[src/rtl/riscv_defines.sv]
// Shared definitions for the tag-propagation execute slice.
//   ALU_MODE_WIDTH  : width of the tag-propagation mode field
//   tag_mode_e      : MODE_OLD / MODE_AND / MODE_OR / MODE_CLR
//   tag_ex_state_e  : IDLE / BUSY / DONE states of the tag execute FSM
//   tag_next()      : combinational next-tag function
package riscv_defines;

  localparam int ALU_MODE_WIDTH  = 2;
  localparam int TAINT_CNT_WIDTH = 16;

  typedef enum logic [ALU_MODE_WIDTH-1:0] {
    MODE_OLD = 2'b00,
    MODE_AND = 2'b01,
    MODE_OR  = 2'b10,
    MODE_CLR = 2'b11
  } tag_mode_e;

  typedef enum logic [1:0] {
    TAG_EX_IDLE = 2'b00,
    TAG_EX_BUSY = 2'b01,
    TAG_EX_DONE = 2'b10
  } tag_ex_state_e;

  // Single-operand instructions reuse rs1 in place of rs2, so AND/OR
  // collapse to a plain copy of rs1's tag.
  function automatic logic tag_next(
    input tag_mode_e mode,
    input logic      rs1_tag,
    input logic      rs2_tag,
    input logic      use_rs2,
    input logic      rd_old_tag
  );
    logic src2;
    src2 = use_rs2 ? rs2_tag : rs1_tag;
    case (mode)
      MODE_OLD: tag_next = rd_old_tag;
      MODE_AND: tag_next = rs1_tag & src2;
      MODE_OR:  tag_next = rs1_tag | src2;
      default:  tag_next = 1'b0;
    endcase
  endfunction

endpackage

[src/rtl/riscv_tag_sat_counter.sv]
// Saturating up-counter with synchronous clear.
//   clk, rst_n : clock, asynchronous active-low reset
//   inc        : add one (holds at all-ones)
//   clear      : restart the count; a simultaneous inc makes the result 1
//   count      : current count
module riscv_tag_sat_counter
  import riscv_defines::*;
#(
  parameter int WIDTH = TAINT_CNT_WIDTH
) (
  input  logic             clk,
  input  logic             rst_n,
  input  logic             inc,
  input  logic             clear,
  output logic [WIDTH-1:0] count
);

  localparam logic [WIDTH-1:0] CNT_MAX = '1;

  // NOTE: sequential state is written with non-blocking assignments only so
  // every flop samples the pre-edge values regardless of block ordering.
  always_ff @(posedge clk or negedge rst_n) begin
    if (!rst_n) begin
      count <= '0;
    end else if (clear) begin
      count <= inc ? WIDTH'(1) : '0;
    end else if (inc && (count != CNT_MAX)) begin
      count <= count + WIDTH'(1);
    end
  end

endmodule

[src/rtl/riscv_tag_prop_ex.sv]
// Execute-stage tag propagation unit.
// Computes the destination-register tag in the issue cycle, waits for the
// multi-cycle datapath when needed, and holds the result until writeback
// takes it. Tainted handoffs are counted in a saturating counter.
//   issue_i / ready_o        : issue handshake from ID
//   mode_i, rs1/rs2_tag_i,
//   use_rs2_i, rd_old_tag_i  : operands of the next-tag function
//   multicycle_i, ex_done_i  : MUL/DIV in flight and its completion
//   wb_ready_i               : writeback accepts rd_tag_o
//   flush_i                  : discard everything, return to IDLE
//   cnt_clear_i              : clear the taint counter
//   tag_valid_o, rd_tag_o    : result toward writeback (state/register only)
//   busy_o                   : multi-cycle operation in flight
//   taint_cnt_o              : saturating count of tainted handoffs
module riscv_tag_prop_ex
  import riscv_defines::*;
(
  input  logic                       clk,
  input  logic                       rst_n,
  input  logic                       issue_i,
  input  logic [ALU_MODE_WIDTH-1:0]  mode_i,
  input  logic                       rs1_tag_i,
  input  logic                       rs2_tag_i,
  input  logic                       use_rs2_i,
  input  logic                       rd_old_tag_i,
  input  logic                       multicycle_i,
  input  logic                       ex_done_i,
  input  logic                       wb_ready_i,
  input  logic                       flush_i,
  input  logic                       cnt_clear_i,
  output logic                       ready_o,
  output logic                       tag_valid_o,
  output logic                       rd_tag_o,
  output logic                       busy_o,
  output logic [TAINT_CNT_WIDTH-1:0] taint_cnt_o
);

  tag_ex_state_e state_q;
  logic          rd_tag_q;
  logic          accept;
  logic          handoff;
  logic          issue_tag;

  // A DONE result leaving this cycle frees the slot, so a new issue can be
  // taken in the same cycle without a bubble.
  assign ready_o = !flush_i &&
                   ((state_q == TAG_EX_IDLE) ||
                    ((state_q == TAG_EX_DONE) && wb_ready_i));
  assign accept  = issue_i && ready_o;
  assign handoff = (state_q == TAG_EX_DONE) && wb_ready_i && !flush_i;

  assign issue_tag = tag_next(tag_mode_e'(mode_i), rs1_tag_i, rs2_tag_i,
                              use_rs2_i, rd_old_tag_i);

  always_ff @(posedge clk or negedge rst_n) begin
    if (!rst_n) begin
      state_q  <= TAG_EX_IDLE;
      rd_tag_q <= 1'b0;
    end else if (flush_i) begin
      state_q  <= TAG_EX_IDLE;
      rd_tag_q <= 1'b0;
    end else if (accept) begin
      // The tag is captured only here; operand changes afterwards are ignored.
      // ex_done_i in this cycle is irrelevant because the state is not BUSY.
      state_q  <= multicycle_i ? TAG_EX_BUSY : TAG_EX_DONE;
      rd_tag_q <= issue_tag;
    end else begin
      case (state_q)
        TAG_EX_BUSY: if (ex_done_i)  state_q <= TAG_EX_DONE;
        TAG_EX_DONE: if (wb_ready_i) state_q <= TAG_EX_IDLE;
        default:     state_q <= TAG_EX_IDLE;
      endcase
    end
  end

  // Decoded purely from state/register so no input reaches these outputs.
  assign tag_valid_o = (state_q == TAG_EX_DONE);
  assign busy_o      = (state_q == TAG_EX_BUSY);
  assign rd_tag_o    = rd_tag_q;

  riscv_tag_sat_counter #(
    .WIDTH (TAINT_CNT_WIDTH)
  ) u_taint_cnt (
    .clk   (clk),
    .rst_n (rst_n),
    .inc   (handoff && rd_tag_q),
    .clear (cnt_clear_i),
    .count (taint_cnt_o)
  );

endmodule
[config.mk]
export PLATFORM = asap7
export DESIGN_NAME = riscv_tag_prop_ex
export DESIGN_NICKNAME = d
export VERILOG_FILES = /design/src/rtl/riscv_defines.sv /design/src/rtl/riscv_tag_sat_counter.sv /design/src/rtl/riscv_tag_prop_ex.sv
export SDC_FILE = /design/constraint.sdc
export NUM_CORES = 1
export LEC_CHECK = 0
export ABC_CLOCK_PERIOD_IN_PS = 250
export BUFFER_PORTS_ARGS = -buffer_cell BUFx2_ASAP7_75t_R
export CORE_MARGIN = 1.2
export CORE_UTILIZATION = 48
export CORNER = BC
export DETAILED_ROUTE_END_ITERATION = 10
export GPL_TIMING_DRIVEN = 0
export PLACE_DENSITY_LB_ADDON = 0.05
export SYNTH_ARGS = -nofsm -noshare
export SYNTH_HDL_FRONTEND = slang
export SYNTH_SLANG_ARGS = --single-unit
export TNS_END_PERCENT = 100
[constraint.sdc]
# times in ps, capacitances in fF
create_clock -name clk -period 250 [get_ports clk]
set_clock_uncertainty 10 [all_clocks]
set_input_delay 50 -clock clk [delete_from_list [all_inputs] [get_ports clk]]
set_output_delay 50 -clock clk [all_outputs]
set_load 0.5 [all_outputs]
Word-level counts from Yosys, hierarchy flattened
Cells that the tools add are included.

Bits in registers: 19. Input port bits: 14. Output and inout port bits: 20.

Add/sub/neg operators: 1. Eq/ne operators: 7. Multiplexer cells: 13. Bitwise operators: 2. Reduce and logical (&&, ||, !) cells: 13.

Operators by type and width (number): 16-bit two-way mux (2); 16-bit by 1-bit adder with 16-bit output (second input constant) (1); 16-bit inequality test (second input constant) (1); 2-bit two-way mux (5); 4-bit by 3-bit inequality test with 1-bit output (second input constant) (2); 1-bit logical AND (6); 2-bit by 1-bit == test with 1-bit output (second input constant) (2); 2-bit == test (second input constant) (2); 2-bit logical NOT (2); 1-bit two-way mux (4); 2-bit one-hot mux with 2 select lines (1); 2-bit nonzero test (2); 1-bit one-hot mux with 3 select lines (1); 2-bit AND reduction (1); 1-bit AND (1); 1-bit logical NOT (1); 1-bit logical OR (1); 1-bit OR (1).

Depth between registers and ports, before layout
Gate-level depths: netlist (run 1).

Depth in word-level cells: 7. Depth in mapped cells: 6. Gate-level depth less buffers: 4.

By module
A second synthesis (run 1) with hierarchy kept.

Cell total of the unflattened synthesis: 136. Area, all modules: 17.933 µm².

Modules (own cells, without submodules): riscv_tag_sat_counter (times used 1, cells an instance 103, area each 14.347 µm², sequential area each 6.065 µm²); riscv_tag_prop_ex (times used 1, cells an instance 33, area each 3.587 µm², sequential area each 1.137 µm²).

Worst setup path after synthesis (run 1)
OpenSTA, ideal clock, no wires.

Path kind: flip-flop to flip-flop. Start: reg u_taint_cnt.count[9]. End: reg u_taint_cnt.count[1]. Data arrival time: 178.9 ps. Path slack: 46.3 ps. Cell stages (with the launch flop): 7. Path buffers: 2. Path through: DFFASRHQNx1 > OR4x1 > BUFx6f > OR4x1 > BUFx6f > NAND3x1 > AND3x2.

Longest elaborated chain between the ends: 3.

Ends and longest elaborated chain: start, declared (line riscv_tag_sat_counter.sv:15) `output logic [WIDTH-1:0] count`; start signal, assigned (line riscv_tag_sat_counter.sv:26) `count <= inc ? WIDTH'(1) : '0;`; start signal, assigned (line riscv_tag_sat_counter.sv:28) `count <= count + WIDTH'(1);`; 16-bit inequality test (line riscv_tag_sat_counter.sv:27) `end else if (inc && (count != CNT_MAX)) begin`; 1-bit logical AND (line riscv_tag_sat_counter.sv:27); 2-bit nonzero test (no line).

Every way passes these cells. A chain may end at the register's enable or synchronous reset.

Worst setup path in the final report (run 1)
Ends and elaborated chain as after synthesis.

==> results of run 1 <==
state kept, by name (all words and copies together), names as in the netlist:
signal	count
rd_tag_o	1
state_q	2
u_taint_cnt.count	16
through the flow:
stage / power, mW / std cells / setup WS (ps) / hold WS (ps) / instance area, um2
4_1_cts: 0.152 / 248 / 34.8 / 11.2 / 24.9
3_3_place_gp: 0.0958 / 244 / 38.9 / 36.0 / 24.6
2_1_floorplan: 0.0850 / 166 / 46.3 / 23.1 / 20.9
3_5_place_dp: 0.0963 / 244 / 37.2 / 36.5 / 24.6
5_1_grt: 0.157 / 248 / 27.2 / 9.97 / 24.9
6_report: 0.152 / 248 / 32.9 / 10.8 / 24.9
cells by family (layout without fill, tap and decap cells):
logic type      count (synthesis)  after routing  share of synthesized area
compound gates                 31             31                      0.222
other cells                     1             19                    0.00217
buf+inv                        35             71                     0.0999
simple gates                   62             62                      0.318
flops                          19             19                      0.357
area by class of cell:
| type | count | area [um2] |
|---|---|---|
| Clock buffer | 4 | 0.292 |
| Timing Repair Buffer | 32 | 2.33 |
| Inverter | 27 | 1.18 |
| Multi-Input combinational cell | 93 | 10.9 |
| Tie cell | 19 | 0.831 |
| Sequential cell | 19 | 7.20 |
| Buffer | 8 | 0.831 |
| Fill cell | 233 | 15.0 |
| Tap cell | 46 | 1.34 |
critical path: cells and delay by family, from the launching register on:
family | cells | cell delay, ps
buffers and inverters | 2 | 34
and+or+nand+nor | 4 | 99
DFF | 1 | 61
power groups by stage:
stage	sequential, mW	combinational, mW	clock (mW)
after floorplan	0.0686	0.0164	0
after global placement	0.0689	0.0270	0
after detailed placement	0.0689	0.0275	0
after CTS	0.0667	0.0275	0.0582
after global routing	0.0669	0.0293	0.0611
final	0.0667	0.0275	0.0574
cell usage in the layout, fill, tap and decap left out, drive strengths merged, types with 4 or more instances in the layout:
cell        n
TIEHI      19
AO21        6
INV        27
NOR2       10
OR4         9
AND4        5
AND5        5
OA21        6
AO31        4
DFFASRHQN  19
NAND3       4
AND2        5
AND3        9
OR3         4
BUF        44
path summary, 6_finish.rpt:
check | end | depth (start not counted) | slack, ps | startpoint
max | u_taint_cnt.count[1] | 6 | 33 | u_taint_cnt.count[9]
max in group asynchronous | u_taint_cnt.count[2] | 1 | 206 | rst_n
min in group clk | state_q[0] | 2 | 18 | multicycle_i
min | u_taint_cnt.count[11] | 1 | 11 | rst_n
min reg2reg | u_taint_cnt.count[11] | 1 | 37 | u_taint_cnt.count[11]
max reg2reg | u_taint_cnt.count[1] | 6 | 33 | u_taint_cnt.count[9]
per-layer routing:
| layer | track usage | routed length [um] |
|---|---|---|
| M4 | 0.0236 | 43 |
| M3 | 0.148 | 219 |
| M5 | 0.0175 | 12 |
| M2 | 0.132 | 148 |
| M6 | 0 | 0 |
| M7 | 0 | 0 |
==> flow_summary.yaml, run 1 <==
hold_path:
  hp-class: "primary input to async pin"
logic_synthesis:
  synth_flop_cell: "DFFASRHQNx1"
  ys_seq_area_frac: 0.357
  ys_warn_count: 1
  synth_cell_types: 32
  netlist_area_um2: 20.2
  synth_area_per_cell_um2: 0.136
  synth.area.top_cells: "DFFASRHQNx1, INVx1, AO31x2"
  postSynthCellCount: 148
  synth_top_area_cell: "DFFASRHQNx1"
  ys_ff_latch: 19
  synth_async_sr_flop_share: 1.00
  yosys.area.top_type_share: 0.357
  ys_top_cells_by_count: "INVx1, DFFASRHQNx1, NOR2x1"
  post-synth-top-count-cell: "INVx1"
setup_path:
  startpoint_type: "flop"
  crit_fanout: 10
  path_cells: "OR4x1 -> BUFx6f -> OR4x1 -> BUFx6f -> NAND3x1 -> AND3x2"
  worstPathArrival_ps: 230
  critPathCaptureType: "flop"
  path_class: "flop to flop"
  worst_ep_required_time_ps: 263
  slowest_delay_ps: 61
  crit_path_top_delay_cell: "DFFASRHQNx1"
finish:
  insertedDiodeCount: 0
  fin_util: 0.624
  drive_above_1_share: 0.361
  syn2layout_area_growth_pct: 23.6
  nNetsFinal: 217
power_and_ir_drop:
  peakVddDrop_v: 0.00234
  internal_power_uw: 98.1
  p_sw_frac: 0.353
  p_leak_nw: 12.2
  p_seq_frac: 0.440
  powerDensity_nw_per_um2: 6090
  comb_power_share: 0.182
  pwr-share-clk: 0.378
  p_switching_uw: 53.5
drt:
  drc: 0
  wl_per_cell_um: 1.71
  viasPerCell: 6.47
  drtIter0Drc: 25
  first_pass_iters: 3
  drt-total-wl_um: 424
  ant_nets: 0
  vias: 1604
clocking:
  cts_sinks: 19
  htreeDepth: 1
  post_cts.repair.setup_buffers: 0
  cts_tree: "built"
  ctsResizeCount: 0
  cts_buffer_depth: 2
  clk_latency_ps: 34
  numCtsBuffers: 3
  cts_hold_buffers: 0
  clk_pin_slew_ps: 24
  clock_tree.root_cell: "BUFx2"
timing:
  max_slew_margin: 0.806
  setup_viol: 0
  rsz0062_at_grt: "false"
  fmax_mhz: 4610
  final.setup.tns_ps: 0
  post-route-min-period_ps: 217
  hold_viol: 0
  worst_slew_pin_slew_ps: 62.1
  final_max_slew_viol_count: 0
  period_share: 0.868
floorplanning:
  initial_core_util: 0.505
  fp-row-count: 23
  fp.dieW_um: 8.88
  dieArea_um2: 78.8
  io_pins: 34
  core_area_um2: 39.9
  die_h_um: 8.88
placed_design:
  hpwl_um: 332
  gp_congestion: 0.520
  port_buffers: 32
global_routing:
  track_usage: 0.0665
  grt_pass1_vias: 1597
  grt_pass1_wl_um: 684
  grt_max_degree: 20
  grt-ovfl-total: 0
run:
  cap_violations: 0
outcome:
  outcome: "complete, no violations"
No activity file was read; power rests on OpenSTA's default activity.
==> run 2: changes to the inputs <==
- CELL_PAD_IN_SITES_DETAIL_PLACEMENT: default -> 1
- CELL_PAD_IN_SITES_GLOBAL_PLACEMENT: default -> 1
- CORE_UTILIZATION: 48 -> 43
==> flow_summary.yaml, run 2 (synthesized netlist as in run 1, its figures left out) <==
outcome:
  outcome: "complete, no violations"
clocking:
  cts_hold_buffers: 0
  htreeDepth: 1
  numCtsBuffers: 3
  cts_buffer_depth: 2
  ctsResizeCount: 0
  clk_pin_slew_ps: 26
  cts_tree: "built"
  post_cts.repair.setup_buffers: 0
  cts_sinks: 19
  clk_latency_ps: 35
  clock_tree.root_cell: "BUFx2"
setup_path:
  slowest_delay_ps: 60
  reg2reg_depth: 6
  crit_fanout: 10
  crit_path_top_delay_cell: "DFFASRHQNx1"
  worst_ep_required_time_ps: 263
  critPathCaptureType: "flop"
  reg2reg_slack_ps: 33
  startpoint_type: "flop"
  reg2reg_to: "u_taint_cnt.count[1]"
  r2r_start: "u_taint_cnt.count[9]"
  path_class: "flop to flop"
  path_cells: "OR4x1 -> BUFx6f -> OR4x1 -> BUFx6f -> NAND3x1 -> AND3x2"
  worstPathArrival_ps: 230
power_and_ir_drop:
  internal_power_uw: 120
  p_sw_frac: 0.317
  p_leak_nw: 12.3
  pwr-share-clk: 0.463
  peakVddDrop_v: 0.00293
  p_total_uw: 176
  p_seq_frac: 0.380
  p_switching_uw: 55.7
  comb_power_share: 0.157
  powerDensity_nw_per_um2: 7000
timing:
  worst_slew_pin_slew_ps: 62.5
  hold_viol: 0
  rsz0062_at_grt: "false"
  setup_viol: 0
  final_max_slew_viol_count: 0
  final.setup.tns_ps: 0
  setup_ws_ps: 33.4
  post-route-min-period_ps: 217
  max_slew_margin: 0.805
  period_share: 0.866
  fmax_mhz: 4620
hold_path:
  hp-class: "primary input to async pin"
drt:
  drt-total-wl_um: 459
  first_pass_iters: 2
  route.m4.wl_um: 33
  vias: 1668
  wl_m2_um: 160
  highest_layer: "M5"
  wl_per_cell_um: 1.84
  drc: 0
  drtIter0Drc: 43
  ant_nets: 0
  viasPerCell: 6.67
  wl_m3_um: 244
finish:
  top_register: "u_taint_cnt.count"
  syn2layout_area_growth_pct: 24.7
  largest_reg_flops: 16
  multi_input_area_um2: 10.9
  layout_commonest_cell: "BUFx2"
  final_cell_mix: "BUFx2, INVx1, DFFASRHQNx1, TIEHIx1, NOR2x1"
  nNetsFinal: 217
  insertedDiodeCount: 0
  drive_above_1_share: 0.361
  fillers: 340
  ff_latch_area_um2: 7.20
placed_design:
  gp_congestion: 0.506
  hpwl_um: 358
  port_buffers: 32
  dp_slack_ps: 37.3
run:
  cap_violations: 0
floorplanning:
  initial_core_util: 0.461
  dieArea_um2: 85.5
  io_pins: 34
  die_h_um: 9.25
  fp.dieW_um: 9.25
  fp-row-count: 24
  core_area_um2: 43.7
global_routing:
  grt-ovfl-total: 0
  grt_max_degree: 20
  grt_pass1_vias: 1693
  track_usage: 0.0672
  grt_pass1_wl_um: 764
run 2: cell count changes in the layout (fill, tap and decap cells not counted):
cell	before	now
BUFx2	39	38
BUFx12	0	1
run 2: how the worst max path moves through the flow:
stage / start / to / cells past startpoint
3_5_place_dp: u_taint_cnt.count[9] / u_taint_cnt.count[1] / 6
5_1_grt: u_taint_cnt.count[9] / u_taint_cnt.count[1] / 6
4_1_cts: u_taint_cnt.count[9] / u_taint_cnt.count[1] / 6
3_3_place_gp: u_taint_cnt.count[9] / u_taint_cnt.count[1] / 6
2_1_floorplan: u_taint_cnt.count[9] / u_taint_cnt.count[1] / 6
6_report: u_taint_cnt.count[9] / u_taint_cnt.count[1] / 6
run 2: per-stage QoR:
| step | cell area (um2) | std cells | utilization | hold slack (ps) |
|---|---|---|---|---|
| 6_report | 25.1 | 250 | 0.574 | 9.13 |
| 4_1_cts | 25.1 | 250 | 0.574 | 9.69 |
| 3_5_place_dp | 24.7 | 246 | 0.564 | 37.7 |
| 5_1_grt | 25.1 | 250 | 0.574 | 9.02 |
| 2_1_floorplan | 20.9 | 166 | - | 23.1 |
| 3_3_place_gp | 24.7 | 246 | 0.564 | 35.6 |
run 2: layer usage:
layer  up-vias  GRT usage
M4          23     0.0192
M7           -          0
M5           0     0.0263
M2         930      0.136
M6           0          0
M1         618          -
M3          97      0.143
run 2: layout make-up:
| type | count | area share |
|---|---|---|
| timing repair buffer | 32 | 0.0929 |
| sequential | 19 | 0.287 |
| multi-input combinational | 93 | 0.434 |
| clock buffer | 4 | 0.0180 |
| tie | 19 | 0.0331 |
| inverter | 27 | 0.0470 |
| tap | 48 | 0.0557 |
| buffer | 8 | 0.0331 |
run 2: worst max-delay path, delay by kind of cell, from the launching register on:
family / cells / cell delay (ps)
AND/OR/NAND/NOR: 4 / 98
buffers and inverters: 2 / 34
flip-flops: 1 / 60
run 2: power by group through the flow:
stage,registers (mW),logic [mW],clock network [mW]
CTS,0.0667,0.0278,0.0826
finish,0.0668,0.0277,0.0813
global route,0.0669,0.0293,0.0862
global placement,0.0689,0.0272,0
detailed placement,0.0688,0.0277,0
floorplan,0.0686,0.0164,0
==> run 3: changes to the inputs <==
- CORE_ASPECT_RATIO: default -> 1.75
- SETUP_SLACK_MARGIN: default -> 40.0
==> flow_summary.yaml, run 3 (synthesized netlist as in run 1, its figures left out) <==
timing:
  fmax_mhz: 4850
  worst_hold_slack_ps: 7.77
  setup_viol: 0
  final_max_slew_viol_count: 0
  max_slew_margin: 0.791
  post-route-min-period_ps: 206
  period_share: 0.825
  hold_viol: 0
  rsz0062_at_grt: "true"
  worst_slew_pin_slew_ps: 67.0
  final.setup.tns_ps: 0
finish:
  top_register: "u_taint_cnt.count"
  fin_util: 0.606
  final_cell_mix: "BUFx2, INVx1, DFFASRHQNx1, TIEHIx1, BUFx3"
  drive_above_1_share: 0.403
  syn2layout_area_growth_pct: 33.4
  largest_reg_flops: 16
  fillers: 372
  nNetsFinal: 231
  layout_commonest_cell: "BUFx2"
  insertedDiodeCount: 0
global_routing:
  grt_pass1_wl_um: 817
  grt_pass1_vias: 1766
  track_usage: 0.0716
  grt-ovfl-total: 0
  grt_max_degree: 20
floorplanning:
  fp.dieW_um: 7.57
  core_area_um2: 44.3
  dieArea_um2: 86.8
  initial_core_util: 0.455
  io_pins: 34
  fp-row-count: 32
  die_h_um: 11.5
setup_path:
  path_cells: "OR5x1 -> OR4x1 -> BUFx6f -> NAND3x1 -> AND3x2"
  crit_fanout: 10
  critPathBufInv: 1
  path_class: "flop to flop"
  crit_path_top_delay_cell: "DFFASRHQNx1"
  slowest_delay_ps: 59
  startpoint_type: "flop"
  worst_ep_required_time_ps: 266
  worstPathArrival_ps: 222
  critPathCaptureType: "flop"
  critical-path-top-delay-family: "simple AND/OR/NAND/NOR gates"
power_and_ir_drop:
  peakVddDrop_v: 0.00288
  powerDensity_nw_per_um2: 6600
  p_leak_nw: 14.7
drt:
  wl_per_cell_um: 1.82
  ant_nets: 0
  viasPerCell: 5.99
  drc: 0
  drtIter0Drc: 33
  drt-total-wl_um: 510
  first_pass_iters: 3
  vias: 1678
clocking:
  cts_sinks: 19
  cts_hold_buffers: 0
  htreeDepth: 1
  clock_tree.root_cell: "BUFx2"
  clk_pin_slew_ps: 28
  clk_latency_ps: 36
  numCtsBuffers: 3
  cts_buffer_depth: 2
  cts_tree: "built"
placed_design:
  port_buffers: 32
  hpwl_um: 386
  gp_congestion: 0.476
hold_path:
  hp-class: "primary input to async pin"
run:
  cap_violations: 0
outcome:
  outcome: "complete, no violations"
[run 3: area by class of cell]
cell class                 instances  area, um2  area share
buffer                             8      0.889      0.0331
clock buffer                       4      0.452      0.0168
inverter                          27       1.18      0.0440
multi-input combinational         93       10.9       0.405
sequential                        19       7.20       0.268
tap                               64       1.87      0.0695
tie                               19      0.831      0.0309
timing repair buffer              46       3.56       0.132
[run 3: through the flow]
step | cell area, um2 | std cells | total power [mW] | setup WS [ps]
after global placement | 25.1 | 262 | 0.0961 | 38.1
after CTS | 25.9 | 270 | 0.177 | 41.5
after floorplan | 20.9 | 166 | 0.0850 | 46.3
final | 26.9 | 280 | 0.177 | 43.7
after detailed placement | 25.1 | 262 | 0.0967 | 35.7
after global routing | 26.9 | 280 | 0.183 | 39.0
[run 3: final timing paths]
| kind | cells after the start | start | end | slack, ps |
|---|---|---|---|---|
| max in group asynchronous | 1 | rst_n | u_taint_cnt.count[13] | 204 |
| max | 5 | u_taint_cnt.count[4] | u_taint_cnt.count[1] | 44 |
| min reg2reg | 1 | u_taint_cnt.count[11] | u_taint_cnt.count[11] | 36 |
| max reg2reg | 5 | u_taint_cnt.count[4] | u_taint_cnt.count[1] | 44 |
| min in group clk | 2 | multicycle_i | state_q[0] | 16 |
| min | 1 | rst_n | u_taint_cnt.count[9] | 8 |
[run 3: report_power, final]
| group | switching (mW) | internal (mW) | total [mW] | leakage (nW) |
|---|---|---|---|---|
| clock network | 0.0391 | 0.0433 | 0.0824 | 0.359 |
| logic | 0.0159 | 0.0121 | 0.0280 | 12.4 |
| registers | 0.00213 | 0.0647 | 0.0668 | 1.90 |
| total | 0.0571 | 0.120 | 0.177 | 14.7 |
[run 3: layer usage]
metal  track usage  wire [um]
M6               0          0
M5          0.0185         14
M2           0.127        171
M4          0.0179         26
M3           0.176        297
M7               0          0
[run 3: what timing repair did]
item | in CTS | in global routing
setup buffers | 4 | 10
pin swaps | 0 | 3
resized for setup | 0 | 1
setup endpoints to repair | 5 | 3
